Note: the PDK is modified. The flow below ran on ASAP7 with modified .lib files, in which the cells' delays, pin capacitances and power were randomly rescaled. The results are therefore not those of the original ASAP7. The other PDK files (.lef, .gds, wire RC) are unchanged.

--- src/rtl/accum_calc_stack_if.sv ---
// Control and result bundle for the accumulator calculator core.
// The master drives the strobe and operands; the slave returns registered state.
interface accum_calc_stack_if #(
    parameter int unsigned WIDTH    = 8,
    parameter int unsigned IN_WIDTH = 3,
    parameter int unsigned DEPTH    = 4
);
    localparam int unsigned CntW = $clog2(DEPTH + 1);

    logic                en;
    logic [2:0]          op;
    logic [IN_WIDTH-1:0] operand;
    logic                sat_mode;
    logic [WIDTH-1:0]    acc;
    logic                ovf;
    logic                err;
    logic [CntW-1:0]     hist_cnt;

    modport master (
        output en, op, operand, sat_mode,
        input  acc, ovf, err, hist_cnt
    );

    modport slave (
        input  en, op, operand, sat_mode,
        output acc, ovf, err, hist_cnt
    );
endinterface

--- src/rtl/accum_calc_stack.sv ---
// Edge-triggered accumulator calculator with wrap/saturate arithmetic, status flags
// and a circular LIFO undo history of previous accumulator values.
module accum_calc_stack #(
    parameter int unsigned WIDTH    = 8,
    parameter int unsigned IN_WIDTH = 3,
    parameter int unsigned DEPTH    = 4
) (
    input  logic                 clock,
    input  logic                 reset,
    accum_calc_stack_if.slave    bus
);
    localparam int unsigned CntW = $clog2(DEPTH + 1);
    localparam int unsigned PtrW = (DEPTH > 1) ? $clog2(DEPTH) : 1;

    typedef enum logic [2:0] {
        OpAdd  = 3'b000,
        OpSub  = 3'b001,
        OpXor  = 3'b010,
        OpShl  = 3'b011,
        OpShr  = 3'b100,
        OpAnd  = 3'b101,
        OpLoad = 3'b110,
        OpUndo = 3'b111
    } op_e;

    logic             en_q, en_d;
    logic [WIDTH-1:0] acc_q, acc_d;
    logic             ovf_q, ovf_d;
    logic             err_q, err_d;
    logic [CntW-1:0]  cnt_q, cnt_d;
    logic [PtrW-1:0]  ptr_q, ptr_d;

    logic [WIDTH-1:0] hist_mem [DEPTH];

    logic             exec;
    logic             push;
    op_e              op_sel;
    logic [PtrW-1:0]  ptr_inc, ptr_dec;
    logic [WIDTH-1:0] x;
    logic             x_big;
    logic [WIDTH:0]   sum, diff;
    logic [WIDTH-1:0] keep_mask;
    logic [WIDTH-1:0] alu_res;
    logic             alu_ovf;

    assign exec   = bus.en & ~en_q;
    assign op_sel = op_e'(bus.op);
    assign x      = WIDTH'(bus.operand);
    assign x_big  = (x >= WIDTH'(WIDTH));

    // ptr_q always names the next free slot; when full that slot holds the oldest entry.
    assign ptr_inc = (ptr_q == PtrW'(DEPTH - 1)) ? '0 : ptr_q + PtrW'(1);
    assign ptr_dec = (ptr_q == '0) ? PtrW'(DEPTH - 1) : ptr_q - PtrW'(1);

    always_comb begin
        alu_res   = acc_q;
        alu_ovf   = 1'b0;
        sum       = {1'b0, acc_q} + {1'b0, x};
        diff      = {1'b0, acc_q} - {1'b0, x};
        keep_mask = {WIDTH{1'b1}} >> x;
        unique case (op_sel)
            OpAdd: begin
                alu_ovf = sum[WIDTH];
                alu_res = (alu_ovf && bus.sat_mode) ? '1 : sum[WIDTH-1:0];
            end
            OpSub: begin
                alu_ovf = diff[WIDTH];
                alu_res = (alu_ovf && bus.sat_mode) ? '0 : diff[WIDTH-1:0];
            end
            OpXor: alu_res = acc_q ^ x;
            OpShl: begin
                if (x_big) begin
                    alu_res = '0;
                    alu_ovf = |acc_q;
                end else begin
                    alu_res = acc_q << x;
                    alu_ovf = |(acc_q & ~keep_mask);
                end
            end
            OpShr:  alu_res = x_big ? '0 : (acc_q >> x);
            OpAnd:  alu_res = acc_q & x;
            OpLoad: alu_res = x;
            OpUndo: alu_res = acc_q;
            default: alu_res = acc_q;
        endcase
    end

    always_comb begin
        en_d  = bus.en;
        acc_d = acc_q;
        ovf_d = ovf_q;
        err_d = err_q;
        cnt_d = cnt_q;
        ptr_d = ptr_q;
        push  = 1'b0;
        if (exec) begin
            ovf_d = alu_ovf;
            err_d = 1'b0;
            if (op_sel == OpUndo) begin
                if (cnt_q == '0) begin
                    err_d = 1'b1;
                end else begin
                    acc_d = hist_mem[ptr_dec];
                    ptr_d = ptr_dec;
                    cnt_d = cnt_q - CntW'(1);
                end
            end else begin
                push  = 1'b1;
                acc_d = alu_res;
                ptr_d = ptr_inc;
                if (cnt_q != CntW'(DEPTH)) begin
                    cnt_d = cnt_q + CntW'(1);
                end
            end
        end
    end

    always_ff @(posedge clock) begin
        if (reset) begin
            en_q  <= 1'b0;
            acc_q <= '0;
            ovf_q <= 1'b0;
            err_q <= 1'b0;
            cnt_q <= '0;
            ptr_q <= '0;
        end else begin
            en_q  <= en_d;
            acc_q <= acc_d;
            ovf_q <= ovf_d;
            err_q <= err_d;
            cnt_q <= cnt_d;
            ptr_q <= ptr_d;
        end
    end

    // Storage needs no reset: validity is tracked entirely by cnt_q.
    always_ff @(posedge clock) begin
        if (push) begin
            hist_mem[ptr_q] <= acc_q;
        end
    end

    assign bus.acc      = acc_q;
    assign bus.ovf      = ovf_q;
    assign bus.err      = err_q;
    assign bus.hist_cnt = cnt_q;
endmodule

--- src/flat_wrapper.sv ---
// flat-port wrapper written by rule: the top's interface ports become plain ports
module accum_calc_stack_flat 
#(
    parameter int unsigned WIDTH    = 8,
    parameter int unsigned IN_WIDTH = 3,
    parameter int unsigned DEPTH    = 4
)
  (clock, reset, bus_en, bus_op, bus_operand, bus_sat_mode, bus_acc, bus_ovf, bus_err, bus_hist_cnt);
  accum_calc_stack_if #(.WIDTH(WIDTH), .IN_WIDTH(IN_WIDTH), .DEPTH(DEPTH)) bus_i ();
  input  logic clock;
  input  logic reset;
  input wire logic [$bits(bus_i.en)-1:0] bus_en;
  input wire logic [$bits(bus_i.op)-1:0] bus_op;
  input wire logic [$bits(bus_i.operand)-1:0] bus_operand;
  input wire logic [$bits(bus_i.sat_mode)-1:0] bus_sat_mode;
  output wire logic [$bits(bus_i.acc)-1:0] bus_acc;
  output wire logic [$bits(bus_i.ovf)-1:0] bus_ovf;
  output wire logic [$bits(bus_i.err)-1:0] bus_err;
  output wire logic [$bits(bus_i.hist_cnt)-1:0] bus_hist_cnt;
  assign bus_i.en = bus_en;
  assign bus_i.op = bus_op;
  assign bus_i.operand = bus_operand;
  assign bus_i.sat_mode = bus_sat_mode;
  assign bus_acc = bus_i.acc;
  assign bus_ovf = bus_i.ovf;
  assign bus_err = bus_i.err;
  assign bus_hist_cnt = bus_i.hist_cnt;
  accum_calc_stack #(.WIDTH(WIDTH), .IN_WIDTH(IN_WIDTH), .DEPTH(DEPTH)) u_core (.clock(clock), .reset(reset), .bus(bus_i));
endmodule
--- config.mk ---
export PLATFORM = asap7
export DESIGN_NAME = accum_calc_stack_flat
export DESIGN_NICKNAME = d
export VERILOG_FILES = /design/src/rtl/accum_calc_stack_if.sv /design/src/rtl/accum_calc_stack.sv /design/src/flat_wrapper.sv
export SDC_FILE = /design/constraint.sdc
export NUM_CORES = 1
export LEC_CHECK = 0
export ABC_AREA = 1
export BUFFER_PORTS_ARGS = -buffer_cell BUFx2_ASAP7_75t_R
export CORE_UTILIZATION = 35
export CORNER = WC
export CTS_CLUSTER_SIZE = 20
export DETAILED_ROUTE_END_ITERATION = 12
export SYNTH_ARGS = -nofsm -noshare
export SYNTH_HDL_FRONTEND = slang
export SYNTH_SLANG_ARGS = --single-unit
export WC_NLDM_LIB_FILES = /design/modified/asap7sc7p5t_AO_RVT_SS_nldm_211120.lib /design/modified/asap7sc7p5t_INVBUF_RVT_SS_nldm_220122.lib /design/modified/asap7sc7p5t_OA_RVT_SS_nldm_211120.lib /design/modified/asap7sc7p5t_SIMPLE_RVT_SS_nldm_211120.lib /design/modified/asap7sc7p5t_SEQ_RVT_SS_nldm_220123.lib
--- constraint.sdc ---
# times in ps, capacitances in fF
create_clock -name clock -period 360 [get_ports clock]
set_input_delay 72 -clock clock [delete_from_list [all_inputs] [get_ports clock]]
set_output_delay 72 -clock clock [all_outputs]
set_load 10 [all_outputs]
--- asap7_excerpts/config.mk ---
# From asap7/config.mk (excerpt)
# A value set with ?= is a default, which the design's own settings replace.
export DONT_USE_CELLS          = *x1p*_ASAP7* *xp*_ASAP7*
export DONT_USE_CELLS          += SDF* ICG*
export IO_PLACER_H             ?= M4
export IO_PLACER_V             ?= M5
export PLACE_DENSITY ?= 0.60
export MIN_ROUTING_LAYER       ?= M2
export MIN_CLK_ROUTING_LAYER   ?= M4
export MAX_ROUTING_LAYER       ?= M7
--- asap7_excerpts/tech.lef ---
# From asap7/lef/asap7_tech_1x_201209.lef (excerpt)
LAYER M2
  TYPE ROUTING ;
  DIRECTION HORIZONTAL ;
  WIDTH 0.018 ;
  PITCH 0.045 0.036 ;
END M2
LAYER M3
  TYPE ROUTING ;
  DIRECTION VERTICAL ;
  PITCH 0.036 ;
  WIDTH 0.018 ;
END M3
LAYER M4
  TYPE ROUTING ;
  DIRECTION HORIZONTAL ;
  PITCH 0.048 ;
  WIDTH 0.024 ;
END M4
LAYER M5
  TYPE ROUTING ;
  DIRECTION VERTICAL ;
  PITCH 0.048 ;
  WIDTH 0.024 ;
END M5
LAYER M6
  TYPE ROUTING ;
  DIRECTION HORIZONTAL ;
  PITCH 0.064 ;
  WIDTH 0.032 ;
END M6
LAYER M7
  TYPE ROUTING ;
  DIRECTION VERTICAL ;
  PITCH 0.064 ;
  WIDTH 0.032 ;
  TYPE ROUTING ;
  DIRECTION VERTICAL ;
END M7
# From asap7/lef/asap7sc7p5t_28_R_1x_220121a.lef (excerpt)
SITE asap7sc7p5t
  CLASS CORE ;
  SIZE 0.054 BY 0.270 ;
END asap7sc7p5t
--- asap7_excerpts/setRC.tcl ---
# From asap7/setRC.tcl (excerpt)
# Resistance in kohm and capacitance in fF, per um of wire. Final timing uses extracted values instead.
set_layer_rc -layer M2 -resistance 4.62311E-02 -capacitance 1.84542E-01
set_layer_rc -layer M3 -resistance 3.63251E-02 -capacitance 1.53955E-01
set_layer_rc -layer M4 -resistance 2.03083E-02 -capacitance 1.89434E-01
set_layer_rc -layer M5 -resistance 1.93005E-02 -capacitance 1.71593E-01
set_layer_rc -layer M6 -resistance 1.18619E-02 -capacitance 1.76146E-01
set_layer_rc -layer M7 -resistance 1.25311E-02 -capacitance 1.47030E-01
set_wire_rc -signal -resistance 3.23151E-02 -capacitance 1.73323E-01
set_wire_rc -clock -resistance 5.13971E-02 -capacitance 1.44549E-01
--- asap7_excerpts/modified/cells.lib ---
/* modified .lib (not the original values) */
/* Excerpt of the modified library that the flow read. Cells: for some kinds of gate, the type with
   the most total area after synthesis of the first run. It also covers part of the worst setup path
   after synthesis of the first run. Some of that path's arcs have their delay table, with only the
   index points near the path's slews and loads. The other tables are samples, cut to their first
   index points. Units and nominal conditions, the same in each file, are given once. Other cells,
   attributes and tables are omitted. */
/* /design/modified/asap7sc7p5t_AO_RVT_SS_nldm_211120.lib (modified) */
library (asap7sc7p5t_AO_RVT_SS_nldm_211120) {
  delay_model : table_lookup;
  capacitive_load_unit (1,ff);
  leakage_power_unit : "1pW";
  time_unit : "1ps";
  voltage_unit : "1V";
  nom_voltage : 0.63;
  lu_table_template (delay_template_7x7_x1) {
    variable_1 : input_net_transition;
    variable_2 : total_output_net_capacitance;
  }
  power_lut_template (power_template_7x7_x1) {
    variable_1 : input_transition_time;
    variable_2 : total_output_net_capacitance;
  }
  cell (AO21x1_ASAP7_75t_R) {
    area : 0.08748;
    leakage_power () {
      value : 718.006;
    }
    pin (Y) {
      direction : output;
      function : "(A1 * A2) + (B)";
      internal_power () {
        related_pin : "B";
        when : "(!A1 * !A2)";
        rise_power (power_template_7x7_x1) {
          index_1 ("5, 10");
          index_2 ("0.72, 1.44, 2.88");
          values ( \
            "0.0553202, 0.0571349, 0.0585218", \
            "0.0537177, 0.0556027, 0.0571206" \
          );
        }
      }
    }
    pin (A1) {
      direction : input;
      capacitance : 0.689438;
    }
    pin (A2) {
      direction : input;
      capacitance : 0.707858;
    }
    pin (B) {
      direction : input;
      capacitance : 0.709049;
    }
  }
  cell (AOI21x1_ASAP7_75t_R) {
    area : 0.11664;
    pin (Y) {
      direction : output;
      function : "(!A1 * !B) + (!A2 * !B)";
      timing () {
        related_pin : "A2";
        timing_sense : negative_unate;
        timing_type : combinational;
        cell_rise (delay_template_7x7_x1) {
          index_1 ("10, 20, 40, 80");
          index_2 ("2.88, 5.76, 11.52");
          values ( \
            "21.6431, 34.7836, 61.0083", \
            "23.5305, 36.6847, 62.913", \
            "27.1574, 40.3176, 66.6297", \
            "33.4404, 47.7453, 74.0203" \
          );
        }
      }
    }
    pin (A1) {
      direction : input;
      capacitance : 1.37946;
    }
    pin (A2) {
      direction : input;
      capacitance : 1.18637;
    }
    pin (B) {
      direction : input;
      capacitance : 1.42891;
    }
  }
}
/* /design/modified/asap7sc7p5t_INVBUF_RVT_SS_nldm_220122.lib (modified) */
library (asap7sc7p5t_INVBUF_RVT_SS_nldm_211120) {
  lu_table_template (delay_template_7x7_x1) {
    variable_1 : input_net_transition;
    variable_2 : total_output_net_capacitance;
  }
  cell (BUFx2_ASAP7_75t_R) {
    area : 0.0729;
    leakage_power () {
      value : 1565.3;
    }
    pin (Y) {
      direction : output;
      function : "A";
    }
    pin (A) {
      direction : input;
      capacitance : 0.56728;
    }
  }
  cell (BUFx6f_ASAP7_75t_R) {
    area : 0.1458;
    pin (Y) {
      direction : output;
      function : "A";
      timing () {
        related_pin : "A";
        timing_sense : positive_unate;
        timing_type : combinational;
        cell_fall (delay_template_7x7_x1) {
          index_1 ("40, 80");
          index_2 ("5.76, 11.52, 23.04");
          values ( \
            "30.1041, 34.4284, 42.0972", \
            "38.1029, 42.6853, 50.5309" \
          );
        }
      }
    }
    pin (A) {
      direction : input;
      capacitance : 1.25355;
    }
  }
  cell (INVx1_ASAP7_75t_R) {
    area : 0.04374;
    leakage_power () {
      value : 650.585;
    }
    pin (Y) {
      direction : output;
      function : "!A";
    }
    pin (A) {
      direction : input;
      capacitance : 0.665581;
    }
  }
  cell (INVx3_ASAP7_75t_R) {
    area : 0.0729;
    pin (Y) {
      direction : output;
      function : "!A";
      timing () {
        related_pin : "A";
        timing_sense : negative_unate;
        timing_type : combinational;
        cell_fall (delay_template_7x7_x1) {
          index_1 ("40, 80");
          index_2 ("1.44, 2.88, 5.76, 11.52");
          values ( \
            "14.2136, 18.5416, 24.9139, 34.5238", \
            "18.9928, 24.9766, 34.213, 47.4355" \
          );
        }
      }
    }
    pin (A) {
      direction : input;
      capacitance : 1.8885;
    }
  }
}
/* /design/modified/asap7sc7p5t_OA_RVT_SS_nldm_211120.lib (modified) */
library (asap7sc7p5t_OA_RVT_SS_nldm_211120) {
  lu_table_template (delay_template_7x7_x1) {
    variable_1 : input_net_transition;
    variable_2 : total_output_net_capacitance;
  }
  cell (OAI21x1_ASAP7_75t_R) {
    area : 0.11664;
    leakage_power () {
      value : 1718.29;
    }
    pin (Y) {
      direction : output;
      function : "(!A1 * !A2) + (!B)";
      timing () {
        related_pin : "A1";
        timing_sense : negative_unate;
        timing_type : combinational;
        cell_fall (delay_template_7x7_x1) {
          index_1 ("40, 80, 160");
          index_2 ("0.72, 1.44");
          values ( \
            "13.4543, 16.5671", \
            "17.2625, 21.3073", \
            "22.2245, 27.7791" \
          );
        }
      }
    }
    pin (A1) {
      direction : input;
      capacitance : 0.945981;
    }
    pin (A2) {
      direction : input;
      capacitance : 0.804418;
    }
    pin (B) {
      direction : input;
      capacitance : 1.07416;
    }
  }
}
/* /design/modified/asap7sc7p5t_SIMPLE_RVT_SS_nldm_211120.lib (modified) */
library (asap7sc7p5t_SIMPLE_RVT_SS_nldm_211120) {
  lu_table_template (delay_template_7x7_x1) {
    variable_1 : input_net_transition;
    variable_2 : total_output_net_capacitance;
  }
  power_lut_template (power_template_7x7_x1) {
    variable_1 : input_transition_time;
    variable_2 : total_output_net_capacitance;
  }
  cell (AND3x1_ASAP7_75t_R) {
    area : 0.08748;
    leakage_power () {
      value : 1447.49;
    }
    pin (Y) {
      direction : output;
      function : "(A * B * C)";
      timing () {
        related_pin : "A";
        timing_sense : positive_unate;
        timing_type : combinational;
        cell_rise (delay_template_7x7_x1) {
          index_1 ("5, 10");
          index_2 ("0.72, 1.44, 2.88");
          values ( \
            "24.5959, 29.0702, 36.8326", \
            "25.5243, 29.9723, 37.7568" \
          );
        }
      }
    }
    pin (A) {
      direction : input;
      capacitance : 0.548668;
    }
    pin (B) {
      direction : input;
      capacitance : 0.511133;
    }
    pin (C) {
      direction : input;
      capacitance : 0.510343;
    }
  }
  cell (FAx1_ASAP7_75t_R) {
    area : 0.20412;
    leakage_power () {
      value : 1666.96;
    }
    pin (CON) {
      direction : output;
      function : "(!A * !B) + (!A * !CI) + (!B * !CI)";
      timing () {
        related_pin : "A";
        timing_sense : negative_unate;
        timing_type : combinational;
        cell_rise (delay_template_7x7_x1) {
          index_1 ("5, 10");
          index_2 ("0.72, 1.44, 2.88");
          values ( \
            "24.6705, 32.5628, 48.2149", \
            "26.1116, 34.0281, 49.7176" \
          );
        }
      }
    }
    pin (SN) {
      direction : output;
      function : "(A * B * !CI) + (A * !B * CI) + (!A * B * CI) + (!A * !B * !CI)";
    }
    pin (A) {
      direction : input;
      capacitance : 1.56372;
    }
    pin (B) {
      direction : input;
      capacitance : 1.71099;
    }
    pin (CI) {
      direction : input;
      capacitance : 1.29837;
    }
  }
  cell (NAND2x1_ASAP7_75t_R) {
    area : 0.08748;
    leakage_power () {
      value : 856.716;
    }
    pin (Y) {
      direction : output;
      function : "(!A) + (!B)";
      timing () {
        related_pin : "A";
        timing_sense : negative_unate;
        timing_type : combinational;
        cell_rise (delay_template_7x7_x1) {
          index_1 ("5, 10");
          index_2 ("0.72, 1.44, 2.88");
          values ( \
            "19.0212, 25.0526, 36.8612", \
            "21.1105, 27.1937, 39.0513" \
          );
        }
      }
    }
    pin (A) {
      direction : input;
      capacitance : 1.14687;
    }
    pin (B) {
      direction : input;
      capacitance : 1.14631;
    }
  }
  cell (NOR2x1_ASAP7_75t_R) {
    area : 0.08748;
    leakage_power () {
      value : 811.518;
    }
    pin (Y) {
      direction : output;
      function : "(!A * !B)";
      timing () {
        related_pin : "B";
        timing_sense : negative_unate;
        timing_type : combinational;
        cell_fall (delay_template_7x7_x1) {
          index_1 ("20, 40");
          index_2 ("0.72, 1.44");
          values ( \
            "11.1307, 13.8823", \
            "14.8303, 18.5772" \
          );
        }
      }
      internal_power () {
        related_pin : "B";
        rise_power (power_template_7x7_x1) {
          index_1 ("5, 10, 20");
          index_2 ("0.72, 1.44");
          values ( \
            "0.173691, 0.176219", \
            "0.169034, 0.172066", \
            "0.165277, 0.167744" \
          );
        }
      }
    }
    pin (A) {
      direction : input;
      capacitance : 1.23167;
    }
    pin (B) {
      direction : input;
      capacitance : 1.25191;
    }
  }
  cell (OR3x1_ASAP7_75t_R) {
    area : 0.08748;
    leakage_power () {
      value : 1141.65;
    }
    pin (Y) {
      direction : output;
      function : "(A) + (B) + (C)";
      timing () {
        related_pin : "A";
        timing_sense : positive_unate;
        timing_type : combinational;
        cell_rise (delay_template_7x7_x1) {
          index_1 ("5, 10, 20");
          index_2 ("0.72, 1.44");
          values ( \
            "17.9032, 22.4388", \
            "19.5263, 24.0841", \
            "22.7631, 27.2967" \
          );
        }
      }
    }
    pin (A) {
      direction : input;
      capacitance : 0.527212;
    }
    pin (B) {
      direction : input;
      capacitance : 0.490467;
    }
    pin (C) {
      direction : input;
      capacitance : 0.490967;
    }
  }
  cell (XOR2x2_ASAP7_75t_R) {
    area : 0.16038;
    leakage_power () {
      value : 2402.82;
    }
    pin (Y) {
      direction : output;
      function : "(A * !B) + (!A * B)";
      timing () {
        related_pin : "A";
        timing_sense : positive_unate;
        timing_type : combinational;
        when : "!B";
        cell_rise (delay_template_7x7_x1) {
          index_1 ("5, 10");
          index_2 ("1.44, 2.88");
          values ( \
            "24.6214, 29.1723", \
            "25.7071, 30.2482" \
          );
        }
      }
    }
    pin (A) {
      direction : input;
      capacitance : 1.05907;
    }
    pin (B) {
      direction : input;
      capacitance : 1.12644;
    }
  }
}
/* /design/modified/asap7sc7p5t_SEQ_RVT_SS_nldm_220123.lib (modified) */
library (asap7sc7p5t_SEQ_RVT_SS_nldm_220123) {
  lu_table_template (delay_template_7x7) {
    variable_1 : input_net_transition;
    variable_2 : total_output_net_capacitance;
  }
  power_lut_template (passive_power_template_7x1) {
    variable_1 : input_transition_time;
  }
  cell (DFFHQNx1_ASAP7_75t_R) {
    area : 0.2916;
    leakage_power () {
      value : 2644.52;
    }
    pin (QN) {
      direction : output;
      function : "IQN";
      timing () {
        related_pin : "CLK";
        timing_sense : non_unate;
        timing_type : rising_edge;
        cell_fall (delay_template_7x7) {
          index_1 ("5, 10");
          index_2 ("1.44, 2.88, 5.76");
          values ( \
            "75.7065, 88.5228, 107.182", \
            "77.4789, 90.3081, 108.972" \
          );
        }
      }
    }
    pin (CLK) {
      direction : input;
      capacitance : 0.495768;
      internal_power () {
        when : "(!D * !QN)";
        fall_power (passive_power_template_7x1) {
          index_1 ("5, 10, 20");
          values ( \
            "0.23919, 0.238075, 0.235904" \
          );
        }
      }
    }
    pin (D) {
      direction : input;
      capacitance : 0.582446;
    }
    ff (IQN,IQNN) {
      clocked_on : "CLK";
      next_state : "!D";
    }
  }
}
(results with the modified .lib)
== The excerpt's cells in the synthesized netlist of the first run ==
Cells by type
  DFFHQNx1: count 48, total area 13.997 um2
  NOR2x1: count 77, total area 6.736 um2
  AO21x1: count 68, total area 5.949 um2
  OAI21x1: count 44, total area 5.132 um2
  INVx1: count 85, total area 3.718 um2
  AOI21x1: count 25, total area 2.916 um2
  AND3x1: count 27, total area 2.362 um2
  XOR2x2: count 8, total area 1.283 um2
  BUFx2: count 17, total area 1.239 um2
  OR3x1: count 8, total area 0.700 um2
  BUFx6f: count 3, total area 0.437 um2
  FAx1: count 2, total area 0.408 um2
  INVx3: count 4, total area 0.292 um2
  NAND2x1: count 2, total area 0.175 um2
  other types (18): count 86, total area 9.812 um2
  total: count 504, total area 55.156 um2

== Cell delays on the worst setup path before layout of the first run ==
No wires, ideal clock.
Start of the path
  path type: register to register
  clock arrival at the launching flip-flop: 0.0 ps
Arc by arc
  DFFHQNx1: pins CLK to QN, edge in and out rise to fall, input slew 0.0 ps, fanout 2, load 2.81 fF, arc delay 86.1 ps
  BUFx6f: pins A to Y, edge in and out fall to fall, input slew 53.2 ps, fanout 10, load 10.70 fF, arc delay 36.5 ps
  INVx2: pins A to Y, edge in and out fall to rise, input slew 20.2 ps, fanout 7, load 15.11 fF, arc delay 55.6 ps
  OAI21x1: pins A1 to Y, edge in and out rise to fall, input slew 103.9 ps, fanout 1, load 0.80 fF, arc delay 19.3 ps
  OAI21x1: pins A2 to Y, edge in and out fall to rise, input slew 21.3 ps, fanout 4, load 5.47 fF, arc delay 37.2 ps
  NOR3x1: pins A to Y, edge in and out rise to fall, input slew 65.9 ps, fanout 3, load 2.80 fF, arc delay 31.4 ps
  AOI21x1: pins A2 to Y, edge in and out fall to rise, input slew 39.2 ps, fanout 3, load 3.65 fF, arc delay 30.5 ps
  INVx3: pins A to Y, edge in and out rise to fall, input slew 46.3 ps, fanout 6, load 5.08 fF, arc delay 24.8 ps
  OAI21x1: pins A1 to Y, edge in and out fall to rise, input slew 26.1 ps, fanout 1, load 1.25 fF, arc delay 18.6 ps
  NOR2x1: pins B to Y, edge in and out rise to fall, input slew 24.4 ps, fanout 1, load 0.80 fF, arc delay 12.3 ps
  OAI21x1: pins A2 to Y, edge in and out fall to rise, input slew 11.9 ps, fanout 1, load 0.58 fF, arc delay 12.0 ps
At the end point
  arrival: 364.3 ps
  data required time: 331.4 ps
  setup slack: -32.9 ps

(results with the modified .lib)
==> results of run 1 <==
-- repair_timing --
| action | 4_1_cts | 5_1_grt |
|---|---|---|
| endpoints found under the hold margin | 0 | 0 |
| setup buffers | 1 | 5 |
| setup endpoints to repair | 6 | 9 |
| gates resized for setup | 8 | 8 |
| pin swaps | 0 | 1 |
-- power by group through the flow --
stage | sequential (mW) | combinational (mW) | clock, mW
CTS | 0.0955 | 0.123 | 0.0624
finish | 0.0953 | 0.124 | 0.0618
detailed placement | 0.0980 | 0.122 | 0
floorplan | 0.0967 | 0.102 | 0
global route | 0.0961 | 0.131 | 0.0666
global placement | 0.0980 | 0.121 | 0
-- synth_stat cells, types with 2 or more instances --
| library cell | number | share of area [%] |
|---|---|---|
| AO221x1 | 4 | 1.1 |
| OA21x2 | 25 | 4.6 |
| AO21x1 | 68 | 11 |
| XOR2x2 | 8 | 2.3 |
| NAND2x1 | 2 | 0.32 |
| XNOR2x2 | 5 | 1.5 |
| INVx3 | 4 | 0.53 |
| NOR3x1 | 3 | 0.87 |
| AO22x1 | 3 | 0.71 |
| AND2x2 | 19 | 3.0 |
| BUFx3 | 7 | 1.1 |
| AOI22x1 | 3 | 0.79 |
| OA211x2 | 4 | 0.85 |
| DFFHQNx1 | 48 | 25 |
| FAx1 | 2 | 0.74 |
| NOR2x1 | 77 | 12 |
| AND3x1 | 27 | 4.3 |
| INVx1 | 85 | 6.7 |
| BUFx12f | 2 | 0.95 |
| OR3x1 | 8 | 1.3 |
| BUFx2 | 17 | 2.2 |
| INVx2 | 4 | 0.42 |
| BUFx6f | 3 | 0.79 |
| AOI21x1 | 25 | 5.3 |
| OAI21x1 | 44 | 9.3 |
-- state kept, by name (all words and copies together), names as in the netlist --
register / cells
u_core.bus.acc: 8
u_core.bus.err: 1
u_core.bus.hist_cnt: 3
u_core.bus.ovf: 1
u_core.en_q: 1
u_core.hist_mem: 32
u_core.ptr_q: 2
-- metal layers --
| layer | share of wire [%] | global-route usage [%] |
|---|---|---|
| M5 | 1.3 | 1.16 |
| M7 | 0 | 0 |
| M6 | 0 | 0 |
| M2 | 42 | 16.9 |
| M3 | 50 | 15.2 |
| M4 | 5.9 | 1.56 |
-- cell usage in the layout (no fill, tap or decap), types with 2 or more instances in the layout --
master,count
AOI22x1,3
BUFx3,9
FAx1,2
AOI21x1,25
OA211x2,4
NOR2x1,77
BUFx4,5
OR3x1,8
DFFHQNx1,48
AO22x1,3
AO21x1,68
XNOR2x2,5
AND3x1,27
BUFx4f,2
INVx3,6
OA21x2,25
XOR2x2,8
INVx2,6
INVx1,82
AO221x1,4
NAND2x1,2
BUFx2,62
OAI21x1,44
NOR3x1,3
AND2x2,19
BUFx6f,10
-- critical path, stage by stage, from the launching register on --
cell and delay, ps:
DFFHQNx1 85, BUFx6f 34, INVx1 42, BUFx3 48
-- logic make-up (layout without fill, tap and decap cells) --
| logic type | count (synthesis) | after routing | synth area share [%] |
|---|---|---|---|
| AOI/OAI and AO/OA | 178 | 178 | 34.1 |
| and+or+nand+nor | 139 | 139 | 22.7 |
| buffers and inverters | 123 | 184 | 13.0 |
| adders and majority gates | 2 | 2 | 0.740 |
| DFF | 48 | 48 | 25.4 |
| xor gates and xnor gates | 14 | 14 | 4.10 |
-- cell type report --
class,instances,area (sq um)
Sequential cell,48,14.0
Clock inverter,3,0.219
Inverter,93,4.39
Multi-Input combinational cell,333,34.0
Fill cell,804,92.1
Timing Repair Buffer,83,7.00
Clock buffer,5,0.510
Tap cell,92,2.68
-- worst paths after layout --
| check | end | cells past startpoint | start | slack (ps) |
|---|---|---|---|---|
| setup reg to reg | u_core.bus.acc[4] | 10 | u_core.bus.acc[1] | 14 |
| setup / recovery | bus_acc[6] | 3 | u_core.bus.acc[6] | 11 |
| hold / removal | u_core.en_q | 2 | bus_en | 21 |
| hold reg to reg | u_core.hist_mem[3][3] | 2 | u_core.hist_mem[3][3] | 88 |
-- per-stage QoR --
step | hold WS [ps] | power [mW] | area [sq um] | utilization, % | std cells
2_1_floorplan | 77.0 | 0.199 | 55.2 | - | 504
3_3_place_gp | 87.7 | 0.219 | 61.3 | 39.5 | 643
3_5_place_dp | 87.3 | 0.220 | 61.3 | 39.5 | 643
4_1_cts | 20.2 | 0.281 | 62.2 | 40.1 | 652
5_1_grt | 16.7 | 0.293 | 62.8 | 40.5 | 657
6_report | 21.3 | 0.281 | 62.8 | 40.5 | 657
==> results.py, run 1 <==
metrics = {
    "floorplan": {
        "core_area_sq_um": 155,
        "io_pins": 23,
        "die-area_sq_um": 212,
        "die_w_um": 14.6,
        "std_cell_rows": 46,
        "die_y_um": 14.6,
        "start_util_pct": 35.6,
    },
    "pwr": {
        "seqPwrFrac_pct": 33.9,
        "powerDensity_nw_per_um2": 4480,
        "ir_drop_uv": 1730,
        "pwr-share-clk_pct": 22.0,
        "p_comb_share_pct": 44.1,
        "leakage_nw": 627,
        "switchingPower_mw": 0.138,
        "p_sw_share_pct": 49.0,
        "intPower_mw": 0.143,
    },
    "run_status": {
        "status": "completed",
    },
    "sta": {
        "setup_viol": 0,
        "grt_setup_unrepaired": "false",
        "fmax_mhz": 2860,
        "post-route-period-util_pct": 97.1,
        "hold_violations": 0,
        "slew_viol_final": 0,
        "layout_min_cycle_time_ps": 349,
        "setup_slack_ps": 10.6,
        "worst_pin_slew_ps": 95.6,
        "max_slew_margin_pct": 70.1,
        "tns_ps": 0,
        "worst_clock_skew_ps": 4.70,
    },
    "worst_hold_path": {
        "hold_path.class": "in2reg",
    },
    "logic_synthesis": {
        "syn_area_sq_um": 55.2,
        "yosysWarnings": 1,
        "yosys.cell_types.count": 32,
        "avgSynthCellArea_sq_um": 0.109,
        "synthCells": 504,
        "ys_seq_area_share_pct": 25.4,
        "ys_ff_latch": 48,
        "syn-num-nets": 516,
        "async_flop_share_pct": 0,
        "ys.flop_type": "DFFHQNx1",
    },
    "layout": {
        "antennaDiodeCount": 0,
        "drive_above_1_share_pct": 29.2,
        "area_delta_synth_final_pct": 13.8,
        "fin_nets": 576,
    },
    "route": {
        "wirelength_m2_um": 518,
        "vias_per_cell": 6.60,
        "routed_wl_um": 1220,
        "route.m3.wl_um": 616,
        "drc_errors": 0,
        "via_count": 4334,
        "avgRoutedWirePerCell_um": 1.86,
        "drt_first_pass_iters": 3,
        "drt-initial-drc-count": 90,
        "m4_wirelength_um": 72,
        "antenna_left": 0,
    },
    "clocking": {
        "cts.path.max_buffers": 2,
        "numCtsBuffers": 5,
        "insertion_delay_ps": 66,
        "holdBufCountCts": 0,
        "cts-root-buf": "BUFx4",
        "clkTransAtPathRegs_ps": 35,
        "numClockSinks": 48,
        "cts_tree": "built",
        "htreeDepth": 2,
    },
    "worst_setup_path": {
        "start_kind": "flop",
        "cp.arrival_ps": 277,
        "critPathRequiredTime_ps": 288,
        "endpoint_kind": "output pin",
        "path_max_fanout": 11,
        "criticalPathCategory": "reg2out",
    },
    "global_routing": {
        "grt_max_degree": 19,
        "overflow": 0,
        "grt_usage_pct": 7.25,
        "grt_pass1_wl_um": 1960,
        "grt_pass1_vias": 3956,
    },
    "place": {
        "place.port_buffers": 22,
        "dpl.hpwl_um": 995,
        "place_ws_ps": 2.60,
        "place_congestion": 0.570,
    },
    "job": {
        "max_cap_violations": 0,
    },
}
(Power assumes the default switching activity.)
==> run 2, diff against run 1 <==
==> constraint.sdc (replaced) <==
# times in ps, capacitances in fF
create_clock -name clock -period 395 [get_ports clock]
set_input_delay 79 -clock clock [delete_from_list [all_inputs] [get_ports clock]]
set_output_delay 79 -clock clock [all_outputs]
set_load 10 [all_outputs]
(results with the modified .lib)
==> results.py, run 2 (synthesis results as in run 1) <==
metrics = {
    "run_status": {
        "status": "completed",
    },
    "worst_setup_path": {
        "endpoint_kind": "output pin",
        "crit_end": "bus_acc[7]",
        "criticalPathCategory": "reg2out",
        "start_kind": "flop",
        "path_max_fanout": 4,
        "r2r-start": "u_core.bus.acc[0]",
        "r2r-end": "u_core.bus.acc[3]",
        "cp.arrival_ps": 304,
        "critPathRequiredTime_ps": 316,
        "cp-startpoint": "u_core.bus.acc[7]",
        "r2r_cells": 10,
        "r2r_slack_ps": 26,
    },
    "sta": {
        "fmax_mhz": 2610,
        "worst_clock_skew_ps": 5.05,
        "grt_setup_unrepaired": "false",
        "tns_ps": 0,
        "post-route-period-util_pct": 96.9,
        "layout_min_cycle_time_ps": 383,
        "worst_pin_slew_ps": 99.4,
        "slew_viol_final": 0,
        "setup_viol": 0,
        "hold_violations": 0,
        "max_slew_margin_pct": 68.9,
    },
    "route": {
        "avgRoutedWirePerCell_um": 1.87,
        "via_count": 4152,
        "antenna_left": 0,
        "drt-initial-drc-count": 123,
        "top_layer": "M5",
        "wirelength_m2_um": 476,
        "drt_first_pass_iters": 3,
        "m4_wirelength_um": 80,
        "drc_errors": 0,
        "route.m3.wl_um": 609,
        "routed_wl_um": 1180,
        "vias_per_cell": 6.58,
    },
    "floorplan": {
        "start_util_pct": 35.6,
        "io_pins": 23,
        "die_y_um": 14.6,
        "die-area_sq_um": 212,
        "die_w_um": 14.6,
        "std_cell_rows": 46,
        "core_area_sq_um": 155,
    },
    "worst_hold_path": {
        "hold_path.class": "in2reg",
        "whs_path_depth": 2,
    },
    "layout": {
        "final_cells": 631,
        "regMostFlops": "u_core.hist_mem",
        "drive_above_1_share_pct": 25.2,
        "fin_nets": 550,
        "final_cell_mix": "INVx1, NOR2x1, AO21x1",
        "area_delta_synth_final_pct": 8.78,
        "antennaDiodeCount": 0,
        "largest_register_ffs": 32,
        "layout_commonest_cell": "INVx1",
    },
    "place": {
        "placed_cells": 622,
        "dpl.hpwl_um": 962,
        "place_congestion": 0.559,
        "place.port_buffers": 22,
    },
    "global_routing": {
        "overflow": 0,
        "grt_pass1_wl_um": 1900,
        "grt_usage_pct": 6.97,
        "grt_max_degree": 19,
        "grt_pass1_vias": 3979,
    },
    "clocking": {
        "cts-root-buf": "BUFx4",
        "cts_tree": "built",
        "insertion_delay_ps": 66,
        "clkTransAtPathRegs_ps": 35,
        "numCtsBuffers": 5,
        "cts.path.max_buffers": 2,
        "holdBufCountCts": 0,
        "htreeDepth": 2,
        "numClockSinks": 48,
    },
    "pwr": {
        "ir_drop_uv": 1650,
        "switchingPower_mw": 0.122,
        "pwr-share-clk_pct": 22.3,
        "intPower_mw": 0.126,
        "powerDensity_nw_per_um2": 4150,
        "seqPwrFrac_pct": 35.1,
        "leakage_nw": 562,
        "p_comb_share_pct": 42.5,
        "p_sw_share_pct": 49.1,
    },
    "job": {
        "max_cap_violations": 0,
    },
}
==> run 2: metrics by stage <==
| stage | hold WS, ps | setup WS, ps | total power [mW] | utilization (%) | instance area (sq um) |
|---|---|---|---|---|---|
| floorplan | 84.0 | 2.12 | 0.181 | - | 55.2 |
| detailed placement | 87.3 | 20.4 | 0.196 | 38.2 | 59.2 |
| CTS | 28.8 | 2.48 | 0.250 | 38.7 | 60.0 |
| global placement | 87.5 | 22.5 | 0.195 | 38.2 | 59.2 |
| global route | 27.0 | 0.322 | 0.259 | 38.7 | 60.0 |
| finish | 28.9 | 12.3 | 0.249 | 38.7 | 60.0 |
==> run 2: cell type report <==
cell class                 instances  area (sq um)
timing repair buffer              57          4.36
fill                             793          94.9
inverter                          93          4.24
clock inverter                     3         0.219
tap                               92          2.68
clock buffer                       5         0.510
sequential                        48          14.0
multi-input combinational        333          34.0
==> run 2: power by group through the flow <==
| stage | logic, mW | clock network, mW | registers, mW |
|---|---|---|---|
| after floorplan | 0.0930 | 0 | 0.0882 |
| after global placement | 0.105 | 0 | 0.0902 |
| after detailed placement | 0.105 | 0 | 0.0902 |
| after CTS | 0.106 | 0.0559 | 0.0878 |
| after global routing | 0.112 | 0.0590 | 0.0885 |
| final | 0.106 | 0.0556 | 0.0876 |
==> run 2: metal layers <==
| layer | vias to the layer above | GRT usage [%] |
|---|---|---|
| M4 | 18 | 1.31 |
| M3 | 168 | 14.8 |
| M2 | 2277 | 16.3 |
| M5 | 0 | 0.979 |
| M6 | 0 | 0 |
| M1 | 1689 | - |
| M7 | - | 0 |
==> run 2: how the worst min path moves through the flow <==
stage                          start                    end  slack [ps]
2_1_floorplan                 bus_en            u_core.en_q          84
3_3_place_gp   u_core.hist_mem[3][3]  u_core.hist_mem[3][3]          88
3_5_place_dp   u_core.hist_mem[3][3]  u_core.hist_mem[3][3]          87
4_1_cts                       bus_en            u_core.en_q          29
5_1_grt                       bus_en            u_core.en_q          27
6_report                      bus_en            u_core.en_q          29
==> run 2: timing repair <==
item,CTS,global route
setup endpoints to repair,1,1
setup buffers,1,0
resized for setup,0,1
==> run 2: worst max-delay path, cell delays in order, from the launching register on <==
cell and delay, ps:
DFFHQNx1 103, BUFx2 42, INVx1 37, BUFx2 55
==> run 3, diff against run 2 <==
==> constraint.sdc (replaced) <==
# times in ps, capacitances in fF
create_clock -name clock -period 395 [get_ports clock]
set_input_delay 19.75 -clock clock [delete_from_list [all_inputs] [get_ports clock]]
set_output_delay 19.75 -clock clock [all_outputs]
set_load 10 [all_outputs]
(results with the modified .lib)
==> results.py, run 3 (synthesis results as in run 1) <==
metrics = {
    "route": {
        "avgRoutedWirePerCell_um": 1.86,
        "drt-initial-drc-count": 129,
        "via_count": 4156,
        "antenna_left": 0,
        "drc_errors": 0,
        "drt_first_pass_iters": 3,
        "vias_per_cell": 6.60,
        "routed_wl_um": 1170,
    },
    "global_routing": {
        "overflow": 0,
        "grt_max_degree": 19,
        "grt_pass1_vias": 3802,
        "grt_pass1_wl_um": 1870,
        "grt_usage_pct": 6.89,
    },
    "place": {
        "placed_area_sq_um": 59.1,
        "place_ws_ps": 35.0,
        "dpl.hpwl_um": 948,
        "place.port_buffers": 22,
        "place_congestion": 0.567,
    },
    "worst_setup_path": {
        "r2r_cells": 6,
        "critPathRequiredTime_ps": 441,
        "endpoint_kind": "flop",
        "start_kind": "flop",
        "criticalPathCategory": "reg2reg",
        "path_max_fanout": 6,
        "cp.arrival_ps": 407,
    },
    "sta": {
        "worst_pin_slew_ps": 97.9,
        "grt_setup_unrepaired": "false",
        "hold_violations": 0,
        "tns_ps": 0,
        "layout_min_cycle_time_ps": 361,
        "setup_viol": 0,
        "fmax_mhz": 2770,
        "setup_slack_ps": 34.1,
        "slew_viol_final": 0,
        "holdWs_ps": 3.69,
        "max_slew_margin_pct": 69.4,
        "post-route-period-util_pct": 91.4,
        "worst_clock_skew_ps": 4.59,
    },
    "layout": {
        "area_delta_synth_final_pct": 8.59,
        "antennaDiodeCount": 0,
        "drive_above_1_share_pct": 25.1,
        "layout_commonest_cell": "INVx1",
        "largest_register_ffs": 32,
        "regMostFlops": "u_core.hist_mem",
        "fill_cells": 760,
        "post-route-cell-area_sq_um": 59.9,
        "fin_nets": 551,
        "final_cell_mix": "INVx1, NOR2x1, AO21x1",
        "final_core_util_pct": 38.7,
    },
    "clocking": {
        "insertion_delay_ps": 64,
        "cts.path.max_buffers": 2,
        "cts-root-buf": "BUFx4",
        "numClockSinks": 48,
        "htreeDepth": 2,
        "cts_resized": 0,
        "post-cts-setup-buffers": 0,
        "cts_tree": "built",
        "clkTransAtPathRegs_ps": 32,
        "numCtsBuffers": 5,
    },
    "floorplan": {
        "die_w_um": 14.6,
        "core_area_sq_um": 155,
        "die-area_sq_um": 212,
        "die_y_um": 14.6,
        "std_cell_rows": 46,
        "io_pins": 23,
        "start_util_pct": 35.6,
    },
    "job": {
        "max_cap_violations": 0,
    },
    "worst_hold_path": {
        "hold_path.class": "in2reg",
        "whs_path_depth": 3,
    },
    "pwr": {
        "leakage_nw": 560,
        "powerDensity_nw_per_um2": 4090,
        "ir_drop_uv": 1490,
    },
    "run_status": {
        "status": "completed",
    },
}
==> run 3: changes by cell type in the layout (fill, tap and decap cells not counted), sizes merged <==
cell and delta:
BUF +1, INV -2
==> run 3: final timing paths <==
check	start	endpoint	slack, ps
worst max-delay path	u_core.ptr_q[0]	u_core.hist_mem[3][5]	34
worst min-delay path	reset	u_core.bus.acc[3]	4
worst max register to register	u_core.ptr_q[0]	u_core.hist_mem[3][5]	34
worst min register to register	u_core.hist_mem[3][7]	u_core.hist_mem[3][7]	89
==> run 3: area by class of cell <==
cell class	count	area [sq um]	area share, %
clock inverters	1	0.0729	0.122
clock buffers	5	0.510	0.852
well taps	92	2.68	4.48
multi-input cells	333	34.0	56.7
inverters	93	4.24	7.08
repair buffers	58	4.40	7.35
flip-flops and latches	48	14.0	23.4
==> run 3: repair_timing <==
| item | 4_1_cts | 5_1_grt |
|---|---|---|
| hold buffers | 3 | 0 |
| setup endpoints to repair | 0 | 0 |
| endpoints found under the hold margin | 6 | 0 |
==> run 3: worst max-delay path, cell delays in order, from the launching register on <==
cell and delay [ps]:
DFFHQNx1 106, NOR2x1 38, INVx1 41, OR3x1 77
BUFx2 48, NOR2x1 14, AO21x1 17
==> run 3: routing by layer <==
metal | wire, um | GRT usage (%)
M7 | 0 | 0
M6 | 0 | 0
M5 | 10 | 0.901
M4 | 85 | 1.39
M3 | 585 | 14.1
M2 | 488 | 16.8
==> run 3: metrics by stage <==
stage          total power, mW  instances
2_1_floorplan            0.181        504
3_3_place_gp             0.195        621
3_5_place_dp             0.195        621
4_1_cts                  0.246        630
5_1_grt                  0.256        630
6_report                 0.245        630
==> run 3: power by group <==
| group | switching, mW | total [mW] | internal [mW] |
|---|---|---|---|
| logic | 0.0690 | 0.107 | 0.0370 |
| registers | 0.0123 | 0.0872 | 0.0748 |
| clock network | 0.0374 | 0.0511 | 0.0137 |
| total | 0.119 | 0.245 | 0.126 |
